<file path="src/rtl/sync_filt_bank_pkg.sv">
// Shared constants and helpers for the multi-channel input conditioner.
package sync_filt_bank_pkg;

    localparam int SYNC_MIN_STAGES = 2;
    localparam int FILT_W_DEF      = 4;
    localparam int CH_DEF          = 8;

    // Sticky-flag set term: a filtered edge that its per-channel mask lets through.
    function automatic logic evt_set(
        input logic rise_s,
        input logic fall_s,
        input logic rise_en_s,
        input logic fall_en_s
    );
        return (rise_s & rise_en_s) | (fall_s & fall_en_s);
    endfunction

endpackage

</file>
<file path="src/rtl/sync_filt_ch.sv">
// One conditioner channel: synchroniser chain, stability filter, edge pulses, sticky flag.
module sync_filt_ch
    import sync_filt_bank_pkg::*;
#(
    parameter int STAGES = SYNC_MIN_STAGES,
    parameter int FILT_W = FILT_W_DEF
) (
    input  logic              clk,
    input  logic              rst_n,
    input  logic              ena,
    input  logic              async_in,
    input  logic [FILT_W-1:0] filt_len,
    input  logic              rise_en,
    input  logic              fall_en,
    input  logic              flag_clr,
    output logic              sync_out,
    output logic              rise,
    output logic              fall,
    output logic              evt_flag
);

    generate
        if (STAGES < SYNC_MIN_STAGES) begin : g_bad_stages
            $error("sync_filt_ch: STAGES must be at least %0d", SYNC_MIN_STAGES);
        end
    endgenerate

    logic [STAGES-1:0] sync_q, sync_d;
    logic              lvl_q, lvl_d;
    logic              lvl_dly_q, lvl_dly_d;
    logic [FILT_W-1:0] cnt_q, cnt_d;
    logic              flag_q, flag_d;
    logic              samp_s;
    logic              rise_s;
    logic              fall_s;

    assign samp_s = sync_q[STAGES-1];
    assign rise_s = lvl_q & ~lvl_dly_q;
    assign fall_s = ~lvl_q & lvl_dly_q;

    // Next-state: the chain and the delayed level run every edge; only the filter obeys ena.
    always_comb begin
        sync_d    = {sync_q[STAGES-2:0], async_in};
        lvl_dly_d = lvl_q;
        lvl_d     = lvl_q;
        cnt_d     = cnt_q;
        if (!ena) begin
            lvl_d = lvl_q;
            cnt_d = cnt_q;
        end else if (samp_s == lvl_q) begin
            cnt_d = {FILT_W{1'b0}};
        end else if (cnt_q >= filt_len) begin
            // >= rather than == so a lowered filt_len still flips on the next edge
            lvl_d = samp_s;
            cnt_d = {FILT_W{1'b0}};
        end else begin
            cnt_d = cnt_q + {{(FILT_W-1){1'b0}}, 1'b1};
        end
        flag_d = (flag_q & ~flag_clr) | evt_set(rise_s, fall_s, rise_en, fall_en);
    end

    // Channel state registers.
    always_ff @(posedge clk or negedge rst_n) begin
        if (!rst_n) begin
            sync_q    <= {STAGES{1'b0}};
            lvl_q     <= 1'b0;
            lvl_dly_q <= 1'b0;
            cnt_q     <= {FILT_W{1'b0}};
            flag_q    <= 1'b0;
        end else begin
            sync_q    <= sync_d;
            lvl_q     <= lvl_d;
            lvl_dly_q <= lvl_dly_d;
            cnt_q     <= cnt_d;
            flag_q    <= flag_d;
        end
    end

    assign sync_out = lvl_q;
    assign rise     = rise_s;
    assign fall     = fall_s;
    assign evt_flag = flag_q;

endmodule

</file>
<file path="src/rtl/sync_filt_bank.sv">
// Bank of independent input-conditioner channels with a shared filter length and one irq.
module sync_filt_bank
    import sync_filt_bank_pkg::*;
#(
    parameter int CH     = CH_DEF,
    parameter int STAGES = SYNC_MIN_STAGES,
    parameter int FILT_W = FILT_W_DEF
) (
    input  logic              clk,
    input  logic              rst_n,
    input  logic              ena,
    input  logic [CH-1:0]     async_in,
    input  logic [FILT_W-1:0] filt_len,
    input  logic [CH-1:0]     rise_en,
    input  logic [CH-1:0]     fall_en,
    input  logic [CH-1:0]     flag_clr,
    output logic [CH-1:0]     sync_out,
    output logic [CH-1:0]     rise,
    output logic [CH-1:0]     fall,
    output logic [CH-1:0]     evt_flag,
    output logic              irq
);

    generate
        for (genvar i = 0; i < CH; i++) begin : g_ch
            sync_filt_ch #(
                .STAGES (STAGES),
                .FILT_W (FILT_W)
            ) u_ch (
                .clk      (clk),
                .rst_n    (rst_n),
                .ena      (ena),
                .async_in (async_in[i]),
                .filt_len (filt_len),
                .rise_en  (rise_en[i]),
                .fall_en  (fall_en[i]),
                .flag_clr (flag_clr[i]),
                .sync_out (sync_out[i]),
                .rise     (rise[i]),
                .fall     (fall[i]),
                .evt_flag (evt_flag[i])
            );
        end
    endgenerate

    // Reduction of flag registers only, so irq cannot glitch.
    assign irq = |evt_flag;

endmodule

</file>
<file path="config.mk">
export PLATFORM = ihp-sg13g2
export DESIGN_NAME = sync_filt_bank
export DESIGN_NICKNAME = d
export VERILOG_FILES = /design/src/rtl/sync_filt_bank_pkg.sv /design/src/rtl/sync_filt_ch.sv /design/src/rtl/sync_filt_bank.sv
export SDC_FILE = /design/constraint.sdc
export NUM_CORES = 1
export LEC_CHECK = 0
export BUFFER_PORTS_ARGS = -buffer_cell sg13g2_buf_2
export CAP_MARGIN = 10
export CORE_MARGIN = 24
export CORE_UTILIZATION = 30
export CTS_CLUSTER_SIZE = 5
export DETAILED_ROUTE_END_ITERATION = 16
export GPL_TIMING_DRIVEN = 0
export HOLD_SLACK_MARGIN = 0.02
export SLEW_MARGIN = 20
export SYNTH_ARGS = -nofsm -noshare
export SYNTH_HDL_FRONTEND = slang
export SYNTH_SLANG_ARGS = --single-unit
</file>
<file path="constraint.sdc">
create_clock -name clk -period 2.7 [get_ports clk]
set_input_delay 0.27 -clock clk [delete_from_list [all_inputs] [get_ports clk]]
set_output_delay 0.27 -clock clk [all_outputs]
set_load 0.01 [all_outputs]
</file>
# After elaboration in Yosys (flattened, before gate mapping)
# Index checks and enable logic that the tools add are counted.
# totals
output_inout_bits,33
romBits,0
input_bits,39
ramBits,0
elab_cells,177
n_memories,0
latch_bits,0
regBits,72
# op_classes
order_cmp,8
mux,16
shift,0
n_mul,0
n_bitwise,88
eq_ne,8
n_reduce_logical,9
addsub,8
n_div,0
# ops
op,n
$mux 4,16
$and 1x1->1,40
$add 4x1->4 const B,8
$ge 4x4->1,8
$not 1->1,32
$reduce_and 3->1,8
$or 1x1->1,16
$eq 1x1->1,8
$reduce_or 8->1,1

# Logic depth before layout (Yosys ltp)
# Gate-level depths: netlist of run 1.
# depth
ltp_word,5
ltp_mapped,7
depth_no_buf,6

# Cells and area by module
# A second synthesis of run 1 with hierarchy kept.
# hier_totals
hier_cells,555
area_unflattened_um2,7888.4
# modules_own_cells
mod,cells_per_inst,instances,area_each_um2,seq_area_each_um2
sync_filt_ch,69,8,979.7,440.9
sync_filt_bank,3,1,50.8,0.0

# Least setup slack after synthesis of run 1
# Ideal clock, no wire load.
# synth_path
path_kind,input -> register
from,input port filt_len[2]
to,register g_ch[3].u_ch.cnt_q[1]
t_required_ns,2.583
setup_ns,0.117
slack_ns,1.685
path_stages,6
arrival_time_ns,0.898
path_cell_list,buf_4 -> nand2b_1 -> a221oi_1 -> nand3b_1 -> o21ai_1 -> a21o_1
# synth_via
elab_chain_cells,3
# synth_lines
element,line_no,rtl
from (decl),sync_filt_bank.sv:13,"input logic [FILT_W-1:0] filt_len,"
$ge 4x4->1,sync_filt_ch.sv:52,end else if (cnt_q >= filt_len) begin
$mux 4,sync_filt_ch.sv:52,
$mux 4,sync_filt_ch.sv:50,end else if (samp_s == lvl_q) begin
to (signal assigned),sync_filt_ch.sv:68,cnt_q <= {FILT_W{1'b0}};
to (signal assigned),sync_filt_ch.sv:74,cnt_q <= cnt_d;
to (decl),sync_filt_ch.sv:31,"logic [FILT_W-1:0] cnt_q, cnt_d;"
# No other way between the ends.
# A chain may end at the register's enable or synchronous reset.

# Worst setup path after layout of run 1
# layout_path
from,register g_ch[6].u_ch.flag_q
to,output port irq
# layout_via
elab_chain_cells,1
# layout_lines
element,line_no,rtl
from (decl),sync_filt_ch.sv:32,"logic flag_q, flag_d;"
from (signal assigned),sync_filt_ch.sv:75,flag_q <= flag_d;
$reduce_or 8->1,sync_filt_bank.sv:47,assign irq = |evt_flag;
to (decl),sync_filt_bank.sv:21,output logic irq
# No other way between the ends.

==> results of run 1 <==
-- path summary, 6_finish.rpt --
kind | from | slack (ps) | cells past startpoint | endpoint
setup / recovery | g_ch[6].u_ch.evt_flag | 1320 | 3 | irq
hold / removal | async_in[1] | 60 | 1 | g_ch[1].u_ch.sync_q[0]
setup reg to reg | g_ch[2].u_ch.cnt_q[0] | 1530 | 6 | g_ch[2].u_ch.cnt_q[1]
hold reg to reg | g_ch[5].u_ch.sync_q[0] | 190 | 0 | g_ch[5].u_ch.sync_q[1]
max in group asynchronous | rst_n | 1750 | 5 | g_ch[2].u_ch.cnt_q[0]
min in group asynchronous | rst_n | 490 | 3 | g_ch[4].u_ch.sync_out
-- state kept, by name, indices dropped and copies added (netlist names) --
| register | cells |
|---|---|
| g_ch.u_ch.sync_out | 8 |
| g_ch.u_ch.lvl_dly_q | 8 |
| g_ch.u_ch.sync_q | 16 |
| g_ch.u_ch.evt_flag | 8 |
| g_ch.u_ch.cnt_q | 32 |
-- kinds of logic (layout without fill, tap and decap cells) --
| kind of cell | Yosys count | after routing |
|---|---|---|
| flops | 72 | 72 |
| xor+xnor | 14 | 14 |
| simple gates | 183 | 183 |
| buf+inv | 75 | 194 |
| mux | 2 | 2 |
| compound gates | 86 | 86 |
-- area by class of cell --
type	instances	area (µm²)	share of cell area
clock buffers	17	749	0.0879
flip-flops and latches	72	3530	0.414
inverters	31	169	0.0198
repair buffers	94	809	0.0949
multi-input cells	285	2860	0.335
plain buffers	44	370	0.0434
clock inverters	8	43.5	0.00511
-- through the flow --
step           utilization  hold slack [ps]
2_1_floorplan            -              184
3_3_place_gp         0.338              186
3_5_place_dp         0.346              186
4_1_cts              0.381             47.8
5_1_grt              0.381             23.9
6_report             0.381             61.3
-- cell usage in the layout (no fill, tap or decap), types with 2 or more instances in the layout --
| master | count |
|---|---|
| nand2b_1 | 26 |
| buf_1 | 62 |
| buf_8 | 3 |
| and4_1 | 2 |
| a22oi_1 | 17 |
| buf_2 | 72 |
| nand4_1 | 17 |
| or2_1 | 12 |
| nor2b_1 | 18 |
| o21ai_1 | 25 |
| or3_1 | 4 |
| nand2_1 | 22 |
| nor2_1 | 33 |
| xor2_1 | 10 |
| a221oi_1 | 12 |
| and2_1 | 7 |
| buf_4 | 2 |
| nand2b_2 | 5 |
| nand3b_1 | 8 |
| nand3_1 | 14 |
| dfrbpq_1 | 72 |
| nor4_1 | 2 |
| nor3_1 | 11 |
| a21oi_1 | 17 |
| mux2_1 | 2 |
| a21o_1 | 15 |
| buf_16 | 16 |
| xnor2_1 | 4 |
| inv_1 | 39 |
-- cell usage after synthesis, drive strengths merged --
master   n  share of area
nand2b  31          0.045
nor4     2         0.0031
nor2    33          0.035
xnor2    4         0.0084
a221oi  12          0.025
nand2   22          0.023
or2     12          0.016
and2     7         0.0092
or4      1         0.0021
a22oi   17          0.027
xor2    10          0.021
dfrbpq  72           0.51
inv     31          0.024
nand3b   8          0.015
a21oi   17          0.022
a21o    15          0.028
nand4   17          0.027
and4     3         0.0066
nor3    11          0.014
mux2     2         0.0052
nor2b   18          0.024
o21ai   25          0.033
nand3   14          0.018
or3      4         0.0073
buf     44          0.053
-- report_power, final --
group / switching [mW] / internal (mW)
Clock: 0.376 / 0.894
Sequential: 0.181 / 1.79
Combinational: 0.419 / 0.404
Total: 0.976 / 3.09
-- layer usage --
metal   wire length (µm)  vias to the layer above  global-route usage
Metal5                 4                        -                   0
Metal4               603                        4             0.00335
Metal3              6450                      110              0.0814
Metal2              8530                     1536               0.137
Metal1                 -                     1760                   -
==> metrics.yaml, run 1 <==
wl_um: 15600
pre_cts_ws_ps: 1130
max_clock_freq_mhz: 727
die_height_um: 200
yosysSeqAreaShare: 0.509
yosys.area_share.xor_xnor: 0.0293
cts_resized: 0
finalClockSkew_ps: 6.76
fin_ws_ps: 1320
final_max_slew_viol_count: 0
end_kind: "output port"
dieArea_um2: 40000
min_period_ps: 1380
place_congestion: 0.493
path_buf_inv: 1
final_antenna_net_count: 0
wire_per_inst_um: 28.3
p_leak_nw: 917
grtUsageTotal: 0.0538
clkSinkCount: 72
slew_headroom: 0.851
grt_first_pass_wirelength_um: 23900
worstPathMaxFanout: 3
vias: 3410
drv_fanout: 1
worst_slew_pin_slew_ps: 374
syn_nets: 471
postCtsHoldBufs: 0
ios: 72
dr.pass1.iters: 4
core-area_um2: 22400
die_width_um: 200
critPathKind: "reg -> out"
synth_simple_gate_area_frac: 0.244
tap_cells: 0
p_per_area_nw_per_um2: 477
nFillCells: 1402
critPathRequiredTime_ps: 2430
ir_drop_uv: 4880
hold_viol_final: 0
rows: 39
drt_iter0_drc: 159
ctsRootBufferMaster: "buf_8"
antenna_cells: 0
synth_compound_area_frac: 0.134
grt_antenna_before_repair: 0
hold_path_class: "in -> reg"
start_util: 0.310
nets: 584
fin_area_um2: 8530
synth_seq_cells: 72
arrival_ps: 1110
fin_cells: 551
finalSetupViolations: 0
violations: "fanout limit"
status: "complete, but fails checks"
clk-insertion-delay-late_ps: 290
worstSetupStartpointType: "flip-flop"
placed_cell_area_um2: 7730
crit_chain: "nor4_1 -> nand2_1 -> buf_2"
clkTransAtPathRegs_ps: 30
syn_to_final_growth_pct: 23.1
ys_warn_count: 1
dp_hpwl_um: 12200
vias_per_cell: 6.19
cpLargestDelayFamily: "simple AND/OR/NAND/NOR gates"
maxCapViolations: 0
cts-buffers-inserted: 17
drive_above_1_share: 0.180
io_buffers: 70
drc: 0
synth_comb_area_leader: "simple AND/OR/NAND/NOR gates"
clock_path_buffers: 2
crit_slowest_cell: "nor4_1"
synth_cells: 432
max_stage_delay_ps: 360
total_power_mw: 4.07
fin_crit_sh: 0.509
cts_setup_buffers: 0
cts_htree_levels: 4
synth_area_um2: 6930
synth_mux_area_frac: 0.00524
ys_types: 30
tritoncts: "done"
grt_setup_unrepaired: "no"
grt_overflow: 0
dp.cells: 526
grt_pass1_vias: 3479
grt_max_degree: 17
syn_area_per_cell_um2: 16.0
finalSetupTns_ps: 0
Power figures use the tool's default switching activity.
==> inputs of run 2 (changes only) <==
--- a/config.mk
+++ b/config.mk
@@ -5,6 +5,7 @@
 export SDC_FILE = /design/constraint.sdc
 export NUM_CORES = 1
 export LEC_CHECK = 0
+export ABC_AREA = 1
 export BUFFER_PORTS_ARGS = -buffer_cell sg13g2_buf_2
 export CAP_MARGIN = 10
 export CORE_MARGIN = 24
==> constraint.sdc (replaced) <==
create_clock -name clk -period 1.4 [get_ports clk]
set_input_delay 0.14 -clock clk [delete_from_list [all_inputs] [get_ports clk]]
set_output_delay 0.14 -clock clk [all_outputs]
set_load 0.01 [all_outputs]
==> run 2 against run 1 <==
  * The flow still finishes with violations (fanout limit)
  * Total power up 110%
  * Hold slack worse by 26 ps
  * Combinational power up 130%
  * Design area up 2.0%
  * Worst setup slack worse by 1200 ps
  * Clock power up 92%
  * Sequential power up 100%
  * Final cell count up 4.4%
  * Critical endpoint is now g_ch[6].u_ch.cnt_q[2]
  * Largest cell class unchanged
==> metrics.yaml, run 2 <==
rows: 39  # unchanged
cts_resized: 0  # unchanged
tap_cells: 0  # unchanged
wl_metal2_um: 7860  # was 8530 µm
die_height_um: 201  # was 200 µm
maxCapViolations: 0  # unchanged
dp_hpwl_um: 11100  # was 12,200 µm
crit_path_start: "ena"  # was g_ch[6].u_ch.evt_flag
drv_fanout: 1  # unchanged
ctsRootBufferMaster: "buf_8"  # unchanged
syn_to_final_growth_pct: 24.2  # was 23.1%
synth_cells: 453  # was 432
max_clock_freq_mhz: 798
clk-insertion-delay-late_ps: 290  # about the same
tritoncts: "done"  # unchanged
pre_cts_ws_ps: -157  # was 1130 ps
drc: 0  # unchanged
postCtsHoldBufs: 8  # was 0
dieArea_um2: 40300  # was 40,000 µm²
hold_viol_final: 0  # unchanged
reg2reg_from: "g_ch[4].u_ch.cnt_q[0]"  # was g_ch[2].u_ch.cnt_q[0]
core-area_um2: 22500  # was 22,400 µm²
finalSetupViolations: 0  # unchanged
worstPathMaxFanout: 8  # was 3
io_buffers: 68  # was 70
drive_above_1_share: 0.181  # was 0.180
grt_pass1_vias: 3241  # was 3,479
grt_setup_unrepaired: "no"  # unchanged
dp.cells: 542  # was 526
cts_setup_buffers: 0  # unchanged
final_antenna_net_count: 0  # unchanged
cts-buffers-inserted: 17  # unchanged
finalClockSkew_ps: 8.07  # was 6.76 ps
worstSetupStartpointType: "primary input"  # was flip-flop
die_width_um: 201  # was 200 µm
grt_antenna_before_repair: 0  # unchanged
fin_cells: 575  # was 551
min_period_ps: 1250
cts_htree_levels: 4  # unchanged
final_max_slew_viol_count: 0  # unchanged
critPathRequiredTime_ps: 1560  # was 2430 ps
nFillCells: 1421  # was 1,402
clkSinkCount: 72  # unchanged
clkTransAtPathRegs_ps: 30  # about the same
fin_crit_sh: 0.895
violations: "fanout limit"  # unchanged
worst_slew_pin_slew_ps: 255  # was 374 ps
top_register: "g_ch.u_ch.cnt_q"  # unchanged
fin_area_um2: 8700  # was 8530 µm²
grt_first_pass_wirelength_um: 21300  # was 23,900 µm
place_congestion: 0.486  # was 0.493
syn_nets: 492  # was 471
wl_um: 14100  # was 15,600 µm
synth_seq_cells: 72  # unchanged
min-delay-start: "rise_en[4]"  # was async_in[1]
yosysTopAreaCellShare: 0.503  # was 0.509
finalSetupTns_ps: 0  # unchanged
yosysSeqAreaShare: 0.503  # was 0.509
nets: 608  # was 584
fin_ws_ps: 146  # was 1320 ps
dr.pass1.iters: 4  # unchanged
p_leak_nw: 920  # was 917 nW
ir_drop_uv: 21500  # was 4880 µV
largest_reg_flops: 32  # unchanged
ys.flop_type: "dfrbpq_1"  # unchanged
ys_warn_count: 1  # unchanged
syn_area_per_cell_um2: 15.5  # was 16.0 µm²
layout_commonest_cell: "nand2_1"
synthTopCellsByArea: "dfrbpq_1, nand2_1, xnor2_1"  # was dfrbpq_1, buf_1, nor2_1
hold_path_class: "in -> reg"  # unchanged
status: "complete, but fails checks"  # unchanged
metal3WireLength_um: 5740  # was 6450 µm
vias: 3089  # was 3,410
yosysMostFrequentCell: "nand2_1"  # was dfrbpq_1
grt_max_degree: 17  # unchanged
dr_wl_metal4_um: 467  # was 603 µm
vias_per_cell: 5.37  # was 6.19
top_regs: "g_ch.u_ch.cnt_q x32, g_ch.u_ch.sync_q x16"  # unchanged
critPathKind: "in -> reg"  # was reg -> out
placed_cell_area_um2: 7780  # was 7730 µm²
wire_per_inst_um: 24.5  # was 28.3 µm
grtUsageTotal: 0.0472  # was 0.0538
drt_iter0_drc: 86  # was 159
synth_area_um2: 7010  # was 6930 µm²
arrival_ps: 1410  # was 1110 ps
grt_overflow: 0  # unchanged
start_util: 0.311  # was 0.310
end_kind: "flip-flop"  # was output port
final_cell_mix: "nand2_1, dfrbpq_1, buf_2, buf_1, inv_1"  # was buf_2, dfrbpq_1, buf_1, inv_1, nor2_1
synth_area_leader_cell: "dfrbpq_1"  # unchanged
antenna_cells: 0  # unchanged
ys_types: 20  # was 30
ys_top_cells_by_count: "nand2_1, dfrbpq_1, buf_1"  # was dfrbpq_1, buf_1, nor2_1
slew_headroom: 0.898  # was 0.851
dr.max_layer_used: "Metal4"  # was Metal5
ios: 72  # unchanged
p_per_area_nw_per_um2: 962  # was 477 nW/µm²
clock_path_buffers: 2  # unchanged
total_power_mw: 8.37  # was 4.07 mW
==> run 2: cell types whose count changed in the layout (fill, tap and decap cells not counted), moves of 17 or more <==
cell	before	now
a22oi_1	17	0
nand2_1	22	110
nand2b_1	26	8
nand4_1	17	0
o21ai_1	25	8
xnor2_1	4	24
==> run 2: where the power goes <==
part	switching, mW	total [mW]	internal (mW)
clock	0.712	2.44	1.72
combinational	0.991	1.93	0.943
sequential	0.334	4.00	3.66
total	2.04	8.37	6.33
==> run 2: critical path: stages <==
cell and delay [ps]:
buf_2 90, buf_4 110, buf_1 180, buf_2 150, buf_1 240, buf_1 190, buf_1 210, a21oi_1 110
==> run 2: per-layer routing <==
metal	vias up	global-route usage
Metal3	58	0.0725
Metal5	-	0
Metal1	1674	-
Metal2	1357	0.121
Metal4	0	0.000887
==> run 2: final cells by class <==
| class | count | area [µm²] | share of cell area |
|---|---|---|---|
| Sequential cell | 72 | 3530 | 0.405 |
| Multi-Input combinational cell | 301 | 2770 | 0.318 |
| Timing Repair Buffer | 97 | 900 | 0.103 |
| Clock buffer | 17 | 749 | 0.0861 |
| Buffer | 44 | 513 | 0.0590 |
| Inverter | 36 | 198 | 0.0227 |
| Clock inverter | 8 | 43.5 | 0.00500 |
==> run 2: final timing paths <==
kind	to	slack, ps	depth (start not counted)
setup / recovery	g_ch[6].u_ch.cnt_q[2]	150	8
max in group asynchronous	g_ch[7].u_ch.lvl_dly_q	610	4
hold / removal	g_ch[4].u_ch.evt_flag	40	3
hold reg to reg	g_ch[2].u_ch.sync_q[1]	190	0
setup reg to reg	g_ch[4].u_ch.cnt_q[1]	510	7
min in group asynchronous	g_ch[0].u_ch.lvl_dly_q	200	2
==> run 2: logic make-up (layout without fill, tap and decap cells) <==
family / Yosys count / count (layout) / share of synthesized area
XOR/XNOR: 48 / 48 / 0.0994
buffers and inverters: 80 / 202 / 0.101
flip-flops: 72 / 72 / 0.503
AO/OA/AOI/OAI: 42 / 42 / 0.0582
AND/OR/NAND/NOR: 211 / 211 / 0.238
==> run 2: stage by stage <==
stage               hold WS [ps]   util
detailed placement           185  0.346
finish                      35.8  0.387
global route                26.8  0.387
global placement             185  0.339
floorplan                    172      -
CTS                         24.7  0.387
==> inputs of run 3 (changes only) <==
==> constraint.sdc (replaced) <==
create_clock -name clk -period 1.2 [get_ports clk]
set_input_delay 0.12 -clock clk [delete_from_list [all_inputs] [get_ports clk]]
set_output_delay 0.12 -clock clk [all_outputs]
set_load 0.01 [all_outputs]
==> run 3 against run 2 <==
  * The run still ends with fanout limit unresolved
  * Total power is 18% higher
  * Global-route usage rose by 0.078 points
  * First-iteration DRC count up 21%
  * Hold slack got worse by 3.9 ps
  * Combinational power increased by 22%
  * Sequential power grew 17%
  * Non-clock buffer count increased by 13
  * Register-to-register slack worse by 280 ps
  * Critical path depth unchanged
  * Core utilization increased by 0.97 points
  * Critical path type unchanged
  * Via count up 2.7%
  * Worst setup slack got worse by 35 ps
==> metrics.yaml, run 3 (same netlist as run 2, synthesis figures left out) <==
drc: 0  # unchanged
cts_htree_levels: 4  # unchanged
critPathKind: "in -> reg"  # unchanged
top_register: "g_ch.u_ch.cnt_q"  # unchanged
dr_wl_metal4_um: 430  # was 467 µm
tap_cells: 0  # unchanged
ios: 72  # unchanged
fin_crit_sh: 0.907
finalClockSkew_ps: 8.17  # was 8.07 ps
wl_um: 14300  # was 14,100 µm
clkSinkCount: 72  # unchanged
grtUsageTotal: 0.0480  # was 0.0472
min_period_ps: 1090
worstPathMaxFanout: 8  # unchanged
status: "complete, but fails checks"  # unchanged
clk-insertion-delay-late_ps: 290  # about the same
rows: 39  # unchanged
largest_reg_flops: 32  # unchanged
p_per_area_nw_per_um2: 1110  # was 962 nW/µm²
core-area_um2: 22500  # unchanged
top_regs: "g_ch.u_ch.cnt_q x32, g_ch.u_ch.sync_q x16"  # unchanged
cts-buffers-inserted: 17  # unchanged
wl_metal2_um: 8090  # was 7860 µm
antenna_cells: 0  # unchanged
hold_path_class: "in -> reg"  # unchanged
syn_to_final_growth_pct: 27.3  # was 24.2%
grt_first_pass_wirelength_um: 21700  # was 21,300 µm
io_buffers: 68  # unchanged
final_antenna_net_count: 0  # unchanged
critPathRequiredTime_ps: 1360  # was 1560 ps
drv_fanout: 1  # unchanged
p_leak_nw: 913  # was 920 nW
arrival_ps: 1250  # was 1410 ps
slew_headroom: 0.899  # was 0.898
tritoncts: "done"  # unchanged
comb_power_share: 0.239  # was 0.231
worst_slew_pin_slew_ps: 254  # was 255 ps
finalSetupViolations: 0  # unchanged
grt_setup_unrepaired: "no"  # unchanged
p_sw_mw: 2.40  # was 2.04 mW
p_int_mw: 7.48  # was 6.33 mW
die_height_um: 201  # unchanged
grt_antenna_before_repair: 0  # unchanged
clock_path_buffers: 2  # unchanged
power_switching_share: 0.243  # about the same
violations: "fanout limit"  # unchanged
ir_drop_uv: 25300  # was 21,500 µV
end_kind: "flip-flop"  # unchanged
worstSetupStartpointType: "primary input"  # unchanged
total_power_mw: 9.87  # was 8.37 mW
vias: 3173  # was 3,089
die_width_um: 201  # unchanged
place_congestion: 0.486  # unchanged
grt_pass1_vias: 3297  # was 3,241
dieArea_um2: 40300  # unchanged
clkPwrFrac: 0.288  # was 0.291
final_max_slew_viol_count: 0  # unchanged
drt_iter0_drc: 104  # was 86
layout_commonest_cell: "nand2_1"  # unchanged
grt_overflow: 0  # unchanged
dr.pass1.iters: 4  # unchanged
grt_max_degree: 17  # unchanged
seqPwrFrac: 0.473  # was 0.478
maxCapViolations: 0  # unchanged
drive_above_1_share: 0.182  # was 0.181
metal3WireLength_um: 5810  # was 5740 µm
wire_per_inst_um: 24.4  # was 24.5 µm
vias_per_cell: 5.40  # was 5.37
max_clock_freq_mhz: 919
clkTransAtPathRegs_ps: 30  # about the same
ctsRootBufferMaster: "buf_8"  # unchanged
dp_hpwl_um: 11100  # unchanged
start_util: 0.311  # unchanged
whs_ps: 31.8  # was 35.8 ps
final_cell_mix: "nand2_1, buf_2, dfrbpq_1, buf_1, inv_1"  # was nand2_1, dfrbpq_1, buf_2, buf_1, inv_1
hold_viol_final: 0  # unchanged
nets: 621  # was 608
[run 3: changes by cell type in the layout (fill, tap and decap cells not counted), sizes merged]
cell	previous run	this run
dlygate4sd3	8	21
[run 3: per-stage QoR]
stage	setup TNS (ps)	utilization	setup WS, ps	std cells	cell area, µm²
final	0	0.396	112	588	8920
after global routing	0	0.396	61.1	588	8920
after detailed placement	-6400	0.346	-337	542	7780
after CTS	0	0.396	66.3	587	8900
after floorplan	0	-	442	453	7010
after global placement	-5140	0.339	-92.4	521	7630
[run 3: power by group through the flow]
stage               logic (mW)  registers [mW]  clock network, mW
finish                    2.36            4.67               2.84
global route              2.64            4.75               2.98
CTS                       2.39            4.68               2.87
detailed placement        2.26            4.70                  0
global placement          2.16            4.67                  0
floorplan                 1.54            4.58                  0
[run 3: layout make-up]
cell class                      instances  area [µm²]
Sequential cell                        72        3530
Timing Repair Buffer                  110        1120
Fill cell                            1397       13600
Clock buffer                           17         749
Clock inverter                          8        43.5
Multi-Input combinational cell        301        2770
Buffer                                 44         513
Inverter                               36         198
[run 3: worst max-delay path: stages]
cell	delay, ps
buf_2	90
buf_4	110
buf_1	180
buf_2	160
buf_2	170
buf_1	160
buf_2	160
a21oi_1	90
[run 3: worst paths after layout]
check | slack, ps | endpoint | startpoint | cells past startpoint
hold reg to reg | 190 | g_ch[2].u_ch.sync_q[1] | g_ch[2].u_ch.sync_q[0] | 0
setup reg to reg | 230 | g_ch[6].u_ch.evt_flag | g_ch[6].u_ch.sync_out | 4
setup / recovery | 110 | g_ch[6].u_ch.cnt_q[2] | ena | 8
min in group asynchronous | 180 | g_ch[0].u_ch.lvl_dly_q | rst_n | 2
hold / removal | 30 | g_ch[5].u_ch.evt_flag | rise_en[5] | 3
max in group asynchronous | 430 | g_ch[7].u_ch.lvl_dly_q | rst_n | 4
[run 3: timing repair]
action / in CTS / in global routing
endpoints found under the setup margin: 9 / 5
hold buffers: 20 / 1
setup buffers: 0 / 0
pin swaps: 0 / 0
hold endpoints to repair: 16 / 1
resized for setup: 1 / 2
[run 3: routing by layer]
| metal | GRT usage | vias up |
|---|---|---|
| Metal1 | - | 1698 |
| Metal2 | 0.124 | 1407 |
| Metal3 | 0.0731 | 66 |
| Metal4 | 0.000887 | 2 |
| Metal5 | 0 | - |
